`src/rtl/utx_piso.sv`:
```
// utx_piso: double-buffered UART transmit PISO driven by the ufsm sel code.
// Ports:
//   clk, rstn          clock (rising edge), asynchronous active-low reset
//   en                 bit-advance enable shared with ufsm
//   d_ready, data_in   host byte valid (level-sampled) and byte
//   sel                ufsm state code: 00 idle, 01 start, 10 data, 11 stop
//   clr_err            synchronous clear of ovr/udr/frm_err
//   tx                 registered serial line
//   busy, hold_full    frame in progress, holding register occupied
//   bit_cnt            data bits shifted in current frame (saturates at WIDTH)
//   frame_done         one-cycle pulse at a good frame end
//   ovr, udr, frm_err  sticky overrun, underrun, short/long frame
module utx_piso #(
    parameter int WIDTH = 8,
    localparam int CW = $clog2(WIDTH + 1)
) (
    input  logic             clk,
    input  logic             rstn,
    input  logic             en,
    input  logic             d_ready,
    input  logic [WIDTH-1:0] data_in,
    input  logic [1:0]       sel,
    input  logic             clr_err,
    output logic             tx,
    output logic             busy,
    output logic             hold_full,
    output logic [CW-1:0]    bit_cnt,
    output logic             frame_done,
    output logic             ovr,
    output logic             udr,
    output logic             frm_err
);
    typedef enum logic [1:0] {S_IDLE = 2'b00, S_START = 2'b01, S_DATA = 2'b10, S_STOP = 2'b11} sel_e;

    sel_e             sel_c, sel_q, sel_d;
    logic             tx_q, tx_d, busy_q, busy_d, hold_full_q, hold_full_d, done_q, done_d;
    logic             ovr_q, ovr_d, udr_q, udr_d, frm_q, frm_d, extra_q, extra_d;
    logic [WIDTH-1:0] hold_q, hold_d, shift_q, shift_d;
    logic [CW-1:0]    cnt_q, cnt_d;
    logic             xfer, stop_edge, cnt_full, set_ovr, set_udr, set_frm;

    assign sel_c = sel_e'(sel);

    always_comb begin
        xfer      = en && sel_c == S_START && sel_q != S_START;
        stop_edge = en && sel_c == S_STOP && sel_q != S_STOP;
        cnt_full  = cnt_q == CW'(WIDTH);
        set_ovr   = d_ready && hold_full_q && !xfer;
        set_udr   = xfer && !hold_full_q;
        // extra_q marks a data cycle attempted after saturation, so a long frame is also an error
        set_frm   = (xfer && sel_q == S_DATA) || (stop_edge && (!cnt_full || extra_q));
        done_d    = stop_edge && cnt_full && !extra_q;
        hold_d      = (d_ready && (!hold_full_q || xfer)) ? data_in : hold_q;
        hold_full_d = xfer ? d_ready : (hold_full_q || d_ready);
        shift_d = shift_q;
        cnt_d   = cnt_q;
        tx_d    = tx_q;
        busy_d  = busy_q;
        sel_d   = sel_q;
        extra_d = extra_q;
        if (en) begin
            sel_d = sel_c;
            tx_d  = sel_c == S_DATA ? shift_q[0] : sel_c != S_START;
            if (sel_c == S_DATA) begin
                shift_d = {1'b1, shift_q[WIDTH-1:1]};
                cnt_d   = cnt_full ? cnt_q : cnt_q + 1'b1;
                extra_d = extra_q || cnt_full;
            end
            if (sel_c == S_IDLE) busy_d = 1'b0;
        end
        if (xfer) begin
            shift_d = hold_full_q ? hold_q : '1;
            cnt_d   = '0;
            extra_d = 1'b0;
            busy_d  = 1'b1;
        end
        ovr_d = (ovr_q && !clr_err) || set_ovr;
        udr_d = (udr_q && !clr_err) || set_udr;
        frm_d = (frm_q && !clr_err) || set_frm;
    end

    always_ff @(posedge clk or negedge rstn) begin
        if (!rstn) begin
            tx_q        <= 1'b1;
            busy_q      <= 1'b0;
            hold_full_q <= 1'b0;
            cnt_q       <= '0;
            done_q      <= 1'b0;
            ovr_q       <= 1'b0;
            udr_q       <= 1'b0;
            frm_q       <= 1'b0;
            extra_q     <= 1'b0;
            hold_q      <= '1;
            shift_q     <= '1;
            sel_q       <= S_IDLE;
        end else begin
            tx_q        <= tx_d;
            busy_q      <= busy_d;
            hold_full_q <= hold_full_d;
            cnt_q       <= cnt_d;
            done_q      <= done_d;
            ovr_q       <= ovr_d;
            udr_q       <= udr_d;
            frm_q       <= frm_d;
            extra_q     <= extra_d;
            hold_q      <= hold_d;
            shift_q     <= shift_d;
            sel_q       <= sel_d;
        end
    end

    assign tx         = tx_q;
    assign busy       = busy_q;
    assign hold_full  = hold_full_q;
    assign bit_cnt    = cnt_q;
    assign frame_done = done_q;
    assign ovr        = ovr_q;
    assign udr        = udr_q;
    assign frm_err    = frm_q;
endmodule

```
`config.mk`:
```
export PLATFORM = ihp-sg13g2
export DESIGN_NAME = utx_piso
export DESIGN_NICKNAME = d
export VERILOG_FILES = /design/src/rtl/utx_piso.sv
export SDC_FILE = /design/constraint.sdc
export NUM_CORES = 1
export LEC_CHECK = 0
export BUFFER_PORTS_ARGS = -buffer_cell sg13g2_buf_2
export CAP_MARGIN = 25
export CELL_PAD_IN_SITES_DETAIL_PLACEMENT = 1
export CELL_PAD_IN_SITES_GLOBAL_PLACEMENT = 2
export CORE_MARGIN = 24
export CORE_UTILIZATION = 37
export DETAILED_ROUTE_END_ITERATION = 10
export PLACE_DENSITY_LB_ADDON = 0.1
export RECOVER_POWER = 100
export SLEW_MARGIN = 5
export SYNTH_ARGS = -nofsm -noshare
export SYNTH_HDL_FRONTEND = slang
export SYNTH_SLANG_ARGS = --single-unit
```
`constraint.sdc`:
```
create_clock -name clk -period 1 [get_ports clk]
set_input_delay 0.15 -clock clk [delete_from_list [all_inputs] [get_ports clk]]
set_output_delay 0.15 -clock clk [all_outputs]
set_load 0.02 [all_outputs]
```
# Word level (Yosys, flattened, before mapping)
# Index checks and enable logic that the tools add are counted.
# classes
n_addsub,1
n_eq_ne,9
mux,16
reduce_logical,35
# op_table
op,count
8-bit 2-to-1 mux,4
4-bit 2-to-1 mux,4
1-bit logical AND,15
1-bit logical OR,8
1-bit 2-to-1 mux,8
"2-bit equality test, second input constant",3
2-bit nonzero test,3
1-bit logical NOT,5
"4-bit by 1-bit adder with 4-bit output, second input constant",1
"4-bit equality test, second input constant",1
"2-bit by 1-bit != test with 1-bit output, second input constant",2
"2-bit != test, second input constant",2
2-bit AND reduction,2
3-bit AND reduction,1
"2-bit by 1-bit equality test with 1-bit output, second input constant",1
2-bit logical NOT,1
# word_totals
ff_bits,30
output_inout_bits,11
elab_cells,73

# Depth between registers and ports, before layout
# Gate-level depths: netlist (run 1).
# logic_depth
depth_word,6
ltp_mapped,7
mapped_depth_nobuf,4

# Least setup slack after synthesis (run 1)
# Ideal clock, no wire load.
# synth_path
path_type,input port to flip-flop
from,input port en
to,register hold_q[0]
setup_time_ns,0.122
arrival_time_ns,0.746
required_ns,0.878
setup_slack_ns,0.132
path_stages,6
path_buffers,2
path_cell_list,buf_8 > nand3b_1 > o21ai_1 > buf_4 > a21oi_1 > a21oi_2
# synth_via
elab_chain_len,4
# synth_lines
element,line,source
start: declaration,19,"input logic en,"
1-bit logical AND (2 in series),45,xfer = en && sel_c == S_START && sel_q != S_START;
1-bit logical OR,53,hold_d = (d_ready && (!hold_full_q || xfer)) ? data_in : hold_q;
1-bit logical AND,53,
end signal: assignment,106,hold_q <= hold_d;
end: declaration,38,"logic [WIDTH-1:0] hold_q, hold_d, shift_q, shift_d;"
# Every way passes these cells.
# A chain may end at the register's enable or synchronous reset.

# Worst setup path after layout (run 1)
# layout_path
from,register sel_q[0]
to,register hold_q[3]
# layout_via
elab_chain_len,4
# layout_lines
element,line,source
start: declaration,35,"sel_e sel_c, sel_q, sel_d;"
start signal: assignment,108,sel_q <= sel_d;
2-bit by 1-bit != test with 1-bit output,45,
1-bit logical AND,45,
1-bit logical OR,53,
1-bit logical AND,53,
# Every way passes these cells.

==> reports/metrics.yaml, run 1 <==
yosys:
  synth_area_per_cell_um2: 18.51
  syn-cell-area_mm2: 0.002573
  synth_top_area_share: 0.5712
  synth_area_leaders: "dfrbpq_1, nand3_1, nand2_1"
  ys_seq_area_frac: 0.5712
  synth_area_leader_cell: "dfrbpq_1"
  synth_nets: 154
  synth_flop_cell: "dfrbpq_1"
  netlist_instances: 139
  synth_seq_cells: 30
  ys_types: 22
  ys_warn_count: 1
run:
  maxCapViolCount: 0
grt:
  grt_usage: 0.04114
  overflow: 0
  grt_pass1_vias: 1246
  grt_pass1_wl_um: 7754
  antenna_found_initial: 0
  grt_max_degree: 9
power:
  p_per_area_mw_per_mm2: 1028
  totalPowerFinal_w: 0.003052
  ir_drop_uv: 5340
  p_leak_nw: 225.4
sta:
  max_slew_margin: 0.9047
  grt_setup_unrepaired: "false"
  setup_tns_ns: 0
  maxSlewViolCount: 0
  fin_skew_ns: 0.003977
  setup_viol: 0
  final.period_utilization: 0.9013
  worst_pin_slew_ns: 0.2390
  setup_ws_ns: 0.09870
  hold_ws_ns: 0.05991
  fmax_ghz: 1.110
  finalHoldViolCount: 0
  drv_fanout: 0
  period_needed_ns: 0.9013
clock_network:
  clk-insertion-delay-late_ns: 0.22
  postCtsSetupBuffers: 0
  clk_pin_slew_ns: 0.04
  cts_num_sinks: 30
  root_buffer: "buf_4"
  clk_path_buf_depth: 2
  cts_buffers: 9
  cts_tree: "done"
  htreeDepth: 3
worst_setup_path:
  critPathSlowestCell: "dfrbpq_2"
  cp_max_fo: 6
  crit_path_end_kind: "flop"
  cp_slowest_stage_delay_ns: 0.20
  startpoint_type: "flop"
  cp_cell_sequence: "nor2b_2 -> o21ai_1 -> buf_2 -> a21oi_1 -> a21oi_2"
  critical_path.top_delay_family: "compound AO/OA/AOI/OAI gates"
  path_buf_inv: 1
  critical_path_required_ns: 1.09
  worst-endpoint-arrival_ns: 1.00
  crit_type: "flop to flop"
placement:
  gp_congestion: 0.4927
  placed_cells: 178
  portBuffers: 25
  dp_hpwl_um: 3760
  pre_cts_ws_ns: -0.03365
drt:
  vias: 1092
  routed_via_density: 5.778
  drt_iter0_drc: 44
  first_pass_iters: 4
  routed_wl_um: 4780
  antenna_left: 0
  drc: 0
  routed_wire_length_per_instance_um: 25.29
min_path:
  hold_class: "input pin to flop"
cells_and_area:
  fin_cells: 189
  drive_gt1_frac: 0.2063
  syn2layout_area_growth_pct: 15.44
  fillers: 453
  nNetsFinal: 204
  antennaDiodeCount: 0
floorplanning:
  boundaryPins: 26
  fp-row-count: 21
  die_y_um: 131.4
  dieArea_mm2: 0.01726
  fp.coreArea_mm2: 0.006592
  fp.dieW_um: 131.4
  start_util: 0.3903
  num_tap_cells: 0
run_status:
  outcome: "finished clean"
[per-stage QoR]
stage,area (um2),util
2_1_floorplan,2573,-
3_3_place_gp,2861,0.4341
3_5_place_dp,2861,0.4341
4_1_cts,3003,0.4555
5_1_grt,2970,0.4506
6_report,2970,0.4506
[path summary, 6_finish.rpt]
check                      startpoint         to  slack [ns]  cells after the start
max in group asynchronous        rstn  hold_q[2]        0.46                      2
setup / recovery             sel_q[0]  hold_q[3]         0.1                      5
hold reg to reg               extra_q    extra_q        0.29                      2
min in group asynchronous        rstn  hold_q[3]        0.23                      1
setup reg to reg             sel_q[0]  hold_q[3]         0.1                      5
hold / removal             data_in[5]  hold_q[5]        0.06                      2
[logic make-up after synthesis]
logic type	share of synthesized area
compound gates	0.1157
xor+xnor	0.01128
buf+inv	0.07334
flops	0.5712
mux	0.03597
simple gates	0.1925
[Yosys cell counts, types with 2 or more instances]
cell       n
nand2_1   20
o21ai_1    7
buf_4      5
buf_8      3
nor2_1     7
mux2_1     4
a21oi_1   13
a21oi_2    8
nor3_1     2
nand3b_1   2
or3_1      2
nand3_1   18
inv_1      7
xnor2_1    2
nor2b_1    3
dfrbpq_1  30
[timing repair]
action | in CTS | in global routing
endpoints found under the setup margin | 0 | 9
hold buffers | 0 | 0
resized for setup | 0 | 3
[per-layer routing]
metal   track usage  routed length [um]
Metal5            0                   0
Metal4            0                   5
Metal3      0.06531                2116
Metal2       0.1036                2658
[where the power goes]
| part | internal, W | switching (W) | total (W) |
|---|---|---|---|
| Clock | 0.000334 | 0.000283 | 0.000617 |
| Combinational | 0.000175 | 0.000212 | 0.000387 |
| Sequential | 0.00195 | 0.000101 | 0.00205 |
[sequential cells by signal, indices dropped and copies added (netlist names)]
register,cells
busy,1
tx,1
udr,1
hold_q,8
frame_done,1
ovr,1
shift_q,8
extra_q,1
sel_q,2
frm_err,1
hold_full,1
bit_cnt,4
[area by class of cell]
class                      instances  area [um2]  share of cell area
inverter                           7       38.10             0.01283
timing repair buffer              48       401.0              0.1350
multi-input combinational         93       918.1              0.3091
sequential                        30        1471              0.4954
clock inverter                     2       10.89            0.003665
clock buffer                       9       130.6             0.04398
[cell usage in the layout (no fill, tap or decap)]
cell type	netlist	layout
a21oi_1	13	13
a21oi_2	8	8
and2_1	1	1
buf_1	1	30
buf_2	0	16
buf_4	5	10
buf_8	3	1
dfrbpq_1	30	29
dfrbpq_2	0	1
inv_1	7	9
mux2_1	4	4
mux2_2	1	1
nand2_1	20	20
nand2b_1	1	1
nand3_1	18	18
nand3b_1	2	2
nor2_1	7	7
nor2b_1	3	2
nor2b_2	0	1
nor3_1	2	2
nor4_1	1	1
o21ai_1	7	7
or2_2	1	1
or3_1	2	2
xnor2_1	2	2
[worst reg2reg max path, stage by stage (launching register included)]
cell and delay (ns):
dfrbpq_2 0.20, nor2b_2 0.10, o21ai_1 0.16, buf_2 0.16, a21oi_1 0.09, a21oi_2 0.07
Power figures use the tool's default switching activity.
==> inputs of run 2 (changes only) <==
--- a/config.mk
+++ b/config.mk
@@ -12,7 +12,7 @@
 export CORE_MARGIN = 24
 export CORE_UTILIZATION = 37
 export DETAILED_ROUTE_END_ITERATION = 10
-export PLACE_DENSITY_LB_ADDON = 0.1
+export PLACE_DENSITY = 0.86
 export RECOVER_POWER = 100
 export SLEW_MARGIN = 5
 export SYNTH_ARGS = -nofsm -noshare
==> reports/metrics.yaml, run 2 (synthesis gave the netlist of run 1 again) <==
run_status:
  outcome: "finished clean"
worst_setup_path:
  worst-endpoint-arrival_ns: 1.02  # +0.02 ns
  r2r_end: "hold_q[2]"
  endpoint: "hold_q[2]"
  critical_path_required_ns: 1.10  # about the same
  startpoint_type: "flop"
  crit_path_end_kind: "flop"
  r2r_cells: 5  # unchanged
  reg2reg_from: "sel_q[0]"
  crit_type: "flop to flop"
  cp_max_fo: 8  # +2
  r2r_setup_slack_ns: 0.08  # -0.02 ns
  crit_start: "sel_q[0]"
floorplanning:
  dieArea_mm2: 0.01726  # unchanged
  die_y_um: 131.4  # unchanged
  start_util: 0.3903  # unchanged
  fp-row-count: 21  # unchanged
  fp.coreArea_mm2: 0.006592  # unchanged
  boundaryPins: 26  # unchanged
  num_tap_cells: 0  # unchanged
  fp.dieW_um: 131.4  # unchanged
clock_network:
  clk-insertion-delay-late_ns: 0.22  # about the same
  postCtsSetupBuffers: 0  # unchanged
  cts_buffers: 9  # unchanged
  clk_path_buf_depth: 2  # unchanged
  cts_hold_buf: 0  # unchanged
  post_cts_resized: 0  # unchanged
  root_buffer: "buf_4"
  clk_pin_slew_ns: 0.04  # about the same
  cts_num_sinks: 30  # unchanged
  cts_tree: "done"
  htreeDepth: 3  # unchanged
sta:
  maxSlewViolCount: 0  # unchanged
  drv_fanout: 0  # unchanged
  worst_pin_slew_ns: 0.2404  # +0.001403 ns
  setup_viol: 0  # unchanged
  final.period_utilization: 0.9217  # +0.02038
  period_needed_ns: 0.9217  # +0.02038 ns
  fmax_ghz: 1.085  # -2.2%
  max_slew_margin: 0.9041  # about the same
  grt_setup_unrepaired: "true"
  fin_skew_ns: 0.006749  # +0.002772 ns
  finalHoldViolCount: 0  # unchanged
grt:
  grt_max_degree: 9  # unchanged
  grt_pass1_vias: 1228  # -1.4%
  grt_pass1_wl_um: 7502  # -3.2%
  overflow: 0  # unchanged
  grt_usage: 0.03993  # -0.001212
  antenna_found_initial: 0  # unchanged
cells_and_area:
  register_area_mm2: 0.001471  # unchanged
  multiInputGateArea_um2: 919.9  # +0.20%
  fillers: 475  # +4.9%
  antennaDiodeCount: 0  # unchanged
  nNetsFinal: 204  # unchanged
  fin_cells: 189  # unchanged
  final_cell_mix: "buf_1, dfrbpq_1, nand2_1"
  syn2layout_area_growth_pct: 15.66
  drive_gt1_frac: 0.2011  # -0.005291
  final_common_cell: "buf_1"
  fin_util: 0.4514  # +0.0008260
power:
  swShare: 0.2006  # +0.005185
  comb_power_share: 0.127  # about the same
  p_per_area_mw_per_mm2: 1033  # +0.49%
  ir_drop_uv: 7763  # +45%
  totalPowerFinal_w: 0.003073  # +0.67%
  switching_power_w: 0.0006163  # +3.3%
  power.clock.fraction: 0.205  # +0.003
  p_int_w: 0.002456  # about the same
  p_leak_nw: 221.2  # -1.9%
  seq_power_share: 0.668  # -0.003
drt:
  drt_iter0_drc: 54  # +23%
  routed_wl_um: 4602  # -3.7%
  vias: 1088  # -0.37%
  antenna_left: 0  # unchanged
  first_pass_iters: 4  # unchanged
  routed_wire_length_per_instance_um: 24.35  # -3.7%
  routed_via_density: 5.757  # -0.37%
  drc: 0  # unchanged
placement:
  portBuffers: 25  # unchanged
  gp_congestion: 0.4920  # -0.14%
  dp_hpwl_um: 3656  # -2.8%
  placed_cells: 178  # unchanged
run:
  maxCapViolCount: 0  # unchanged
min_path:
  hold_class: "input pin to flop"
-- run 2: area by class of cell --
type,count,share of cell area
clock inverter,2,0.003659
clock buffer,9,0.04390
timing repair buffer,48,0.1360
multi-input combinational,93,0.3091
inverter,7,0.01280
sequential,30,0.4945
-- run 2: critical path, cell delays in order (launching register included) --
cell      delay, ns
dfrbpq_2       0.20
nor2b_1        0.09
o21ai_1        0.18
buf_4          0.17
a21oi_1        0.08
a21oi_2        0.07
-- run 2: worst min-delay path by stage --
stage	from	endpoint	slack [ns]	cells past startpoint
after floorplan	data_in[0]	hold_q[0]	0.22	1
final	data_in[3]	hold_q[3]	0.06	2
after CTS	data_in[4]	hold_q[4]	0.05	2
after global routing	data_in[0]	hold_q[0]	0.03	2
after detailed placement	extra_q	extra_q	0.28	2
after global placement	extra_q	extra_q	0.27	2
-- run 2: power groups by stage --
| stage | combinational, W | clock (W) | sequential [W] |
|---|---|---|---|
| global placement | 0.000391 | 0 | 0.00206 |
| finish | 0.000392 | 0.000628 | 0.00205 |
| CTS | 0.000416 | 0.000644 | 0.00205 |
| global route | 0.000448 | 0.000700 | 0.00207 |
| floorplan | 0.000240 | 0 | 0.00207 |
| detailed placement | 0.000413 | 0 | 0.00207 |
-- run 2: layer usage --
layer / track usage / up-vias / routed length, um
Metal5: 0 / - / 0
Metal4: 0 / 0 / 24
Metal3: 0.06551 / 4 / 2122
Metal2: 0.09775 / 493 / 2455
Metal1: - / 591 / -
-- run 2: through the flow --
| step | setup TNS [ns] | setup slack, ns | instance area [um2] | hold slack [ns] |
|---|---|---|---|---|
| global placement | -0.01154 | -0.003451 | 2865 | 0.2717 |
| global route | -0.02296 | -0.008612 | 2976 | 0.02951 |
| detailed placement | -0.2415 | -0.03939 | 2865 | 0.2805 |
| floorplan | 0 | 0.1320 | 2573 | 0.2177 |
| finish | 0 | 0.07831 | 2976 | 0.05688 |
| CTS | 0 | 0.03765 | 3006 | 0.04663 |
==> inputs of run 3 (changes only) <==
--- a/config.mk
+++ b/config.mk
@@ -9,9 +9,11 @@
 export CAP_MARGIN = 25
 export CELL_PAD_IN_SITES_DETAIL_PLACEMENT = 1
 export CELL_PAD_IN_SITES_GLOBAL_PLACEMENT = 2
+export CORE_ASPECT_RATIO = 0.9
 export CORE_MARGIN = 24
 export CORE_UTILIZATION = 37
 export DETAILED_ROUTE_END_ITERATION = 10
+export HOLD_SLACK_MARGIN = 0.15
 export PLACE_DENSITY = 0.86
 export RECOVER_POWER = 100
 export SLEW_MARGIN = 5
==> reports/metrics.yaml, run 3 (synthesis gave the netlist of run 1 again) <==
grt:
  grt_pass1_wl_um: 7675  # +2.3%
  overflow: 0  # unchanged
  grt_pass1_vias: 1273  # +3.7%
  antenna_found_initial: 0  # unchanged
  grt_usage: 0.04137  # +0.001438
  grt_max_degree: 9  # unchanged
drt:
  vias: 1098  # +0.92%
  antenna_left: 0  # unchanged
  routed_via_density: 5.545  # -3.7%
  routed_wl_um: 4768  # +3.6%
  first_pass_iters: 4  # unchanged
  drc: 0  # unchanged
  routed_wire_length_per_instance_um: 24.08  # -1.1%
  drt_iter0_drc: 32  # -41%
power:
  p_per_area_mw_per_mm2: 989.1  # -4.2%
  p_int_w: 0.002472  # +0.63%
  p_leak_nw: 221.9  # +0.32%
  ir_drop_uv: 7377  # -5.0%
  seq_power_share: 0.665  # -0.003
  comb_power_share: 0.133  # +0.006
  swShare: 0.1964  # -0.004191
  power.clock.fraction: 0.202  # -0.003
  switching_power_w: 0.0006041  # -2.0%
sta:
  max_slew_margin: 0.9074  # +0.003249
  fin_skew_ns: 0.003121  # -0.003629 ns
  maxSlewViolCount: 0  # unchanged
  setup_tns_ns: 0  # unchanged
  finalHoldViolCount: 0  # unchanged
  worst_pin_slew_ns: 0.2323  # -0.008147 ns
  setup_ws_ns: 0.09603  # +0.01772 ns
  final.period_utilization: 0.9040  # -0.01772
  grt_setup_unrepaired: "false"
  drv_fanout: 0  # unchanged
  setup_viol: 0  # unchanged
  fmax_ghz: 1.106  # +2.0%
  period_needed_ns: 0.9040  # -0.01772 ns
  hold_ws_ns: 0.1567  # +0.09981 ns
cells_and_area:
  antennaDiodeCount: 0  # unchanged
  fin_util: 0.4683  # +0.01689
  final_common_cell: "buf_1"
  nNetsFinal: 213  # +4.4%
  final_cell_mix: "buf_1, dfrbpq_1, nand2_1"
  fin_cells: 198  # +4.8%
  drive_gt1_frac: 0.1768  # -0.02429
  fillers: 451  # -5.1%
  syn2layout_area_growth_pct: 20.87
placement:
  dp_hpwl_um: 3696  # +1.1%
  placed_cells: 177  # -0.56%
  pre_cts_ws_ns: -0.07195  # -0.03256 ns
  gp_congestion: 0.4795  # -2.5%
  portBuffers: 25  # unchanged
min_path:
  min_path_cells: 4  # +2
  whs_endpoint: "ovr"
  min-delay-start: "clr_err"
  hold_class: "input pin to flop"
clock_network:
  clk-insertion-delay-late_ns: 0.22  # about the same
  postCtsSetupBuffers: 0  # unchanged
  cts_tree: "done"
  cts_buffers: 9  # unchanged
  root_buffer: "buf_4"
  cts_num_sinks: 30  # unchanged
  clk_pin_slew_ns: 0.04  # about the same
  clk_path_buf_depth: 2  # unchanged
  htreeDepth: 3  # unchanged
floorplanning:
  fp-row-count: 20  # -4.8%
  die_y_um: 127.1  # -3.3%
  fp.dieW_um: 135.9  # +3.4%
  boundaryPins: 26  # unchanged
  fp.coreArea_mm2: 0.006641  # +0.74%
  start_util: 0.3874  # -0.002879
  num_tap_cells: 0  # unchanged
  dieArea_mm2: 0.01727  # about the same
worst_setup_path:
  reg2reg_from: "sel_q[0]"
  crit_type: "flop to flop"
  critical_path_required_ns: 1.09  # about the same
  crit_path_end_kind: "flop"
  cp_cell_sequence: "nor2b_2 -> o21ai_1 -> buf_2 -> a21oi_1 -> a21oi_2"
  startpoint_type: "flop"
  r2r_setup_slack_ns: 0.1  # +0.02 ns
  r2r_cells: 5  # unchanged
  critPathSlowestCell: "dfrbpq_1"
  r2r_end: "hold_q[6]"
  cp_slowest_stage_delay_ns: 0.20  # about the same
  cp_max_fo: 7  # -1
  worst-endpoint-arrival_ns: 1.00  # -0.02 ns
run:
  maxCapViolCount: 0  # unchanged
run_status:
  outcome: "finished clean"
run 3: cell types whose count changed in the layout (fill, tap and decap cells not counted), sizes merged:
cell and delta:
dlygate4sd3 +10, buf -1
run 3: final cells by class:
class                           count  area, um2  share of cell area
Clock buffer                        9      130.6             0.04201
Inverter                            7      38.10             0.01225
Multi-Input combinational cell     93      918.1              0.2952
Clock inverter                      2      10.89            0.003501
Timing Repair Buffer               57      542.5              0.1744
Sequential cell                    30       1470              0.4726
run 3: metrics by stage:
step	instance area (um2)	total power (W)
finish	3110	0.003076
global placement	2852	0.002444
global route	3110	0.003238
floorplan	2573	0.002306
CTS	3157	0.003130
detailed placement	2852	0.002474
run 3: worst max path at each step:
stage / slack, ns / cells after the start / end / start
after floorplan: 0.13 / 6 / hold_q[0] / en
after global placement: -0.02 / 7 / shift_q[0] / sel[1]
after detailed placement: -0.07 / 6 / hold_q[6] / sel[1]
after CTS: 0.03 / 5 / hold_q[6] / sel_q[0]
after global routing: 0.009 / 5 / hold_q[6] / sel_q[0]
final: 0.1 / 5 / hold_q[6] / sel_q[0]
run 3: routing by layer:
layer / routed length (um) / share of wire / vias to the layer above / track usage
Metal5: 0 / 0 / - / 0
Metal4: 42 / 0.0088 / 0 / 0
Metal3: 2180 / 0.46 / 7 / 0.07037
Metal2: 2545 / 0.53 / 480 / 0.09801
Metal1: - / - / 611 / -
run 3: what timing repair did:
item | 4_1_cts | 5_1_grt
hold buffers | 10 | 0
endpoints found under the setup margin | 0 | 8
gates resized for setup | 0 | 2
endpoints found under the hold margin | 13 | 0
run 3: worst max-delay path, delay by kind of cell, from the launching register on:
| kind | cells | cell delay [ns] |
|---|---|---|
| buffers and inverters | 1 | 0.16 |
| AND/OR/NAND/NOR | 1 | 0.11 |
| flip-flops | 1 | 0.20 |
| AO/OA/AOI/OAI | 3 | 0.31 |
run 3: power groups by stage:
stage	Combinational [W]	Sequential, W	Clock, W
floorplan	0.000240	0.00207	0
global placement	0.000389	0.00205	0
detailed placement	0.000411	0.00206	0
CTS	0.000438	0.00205	0.000646
global route	0.000470	0.00207	0.000703
finish	0.000411	0.00204	0.000621
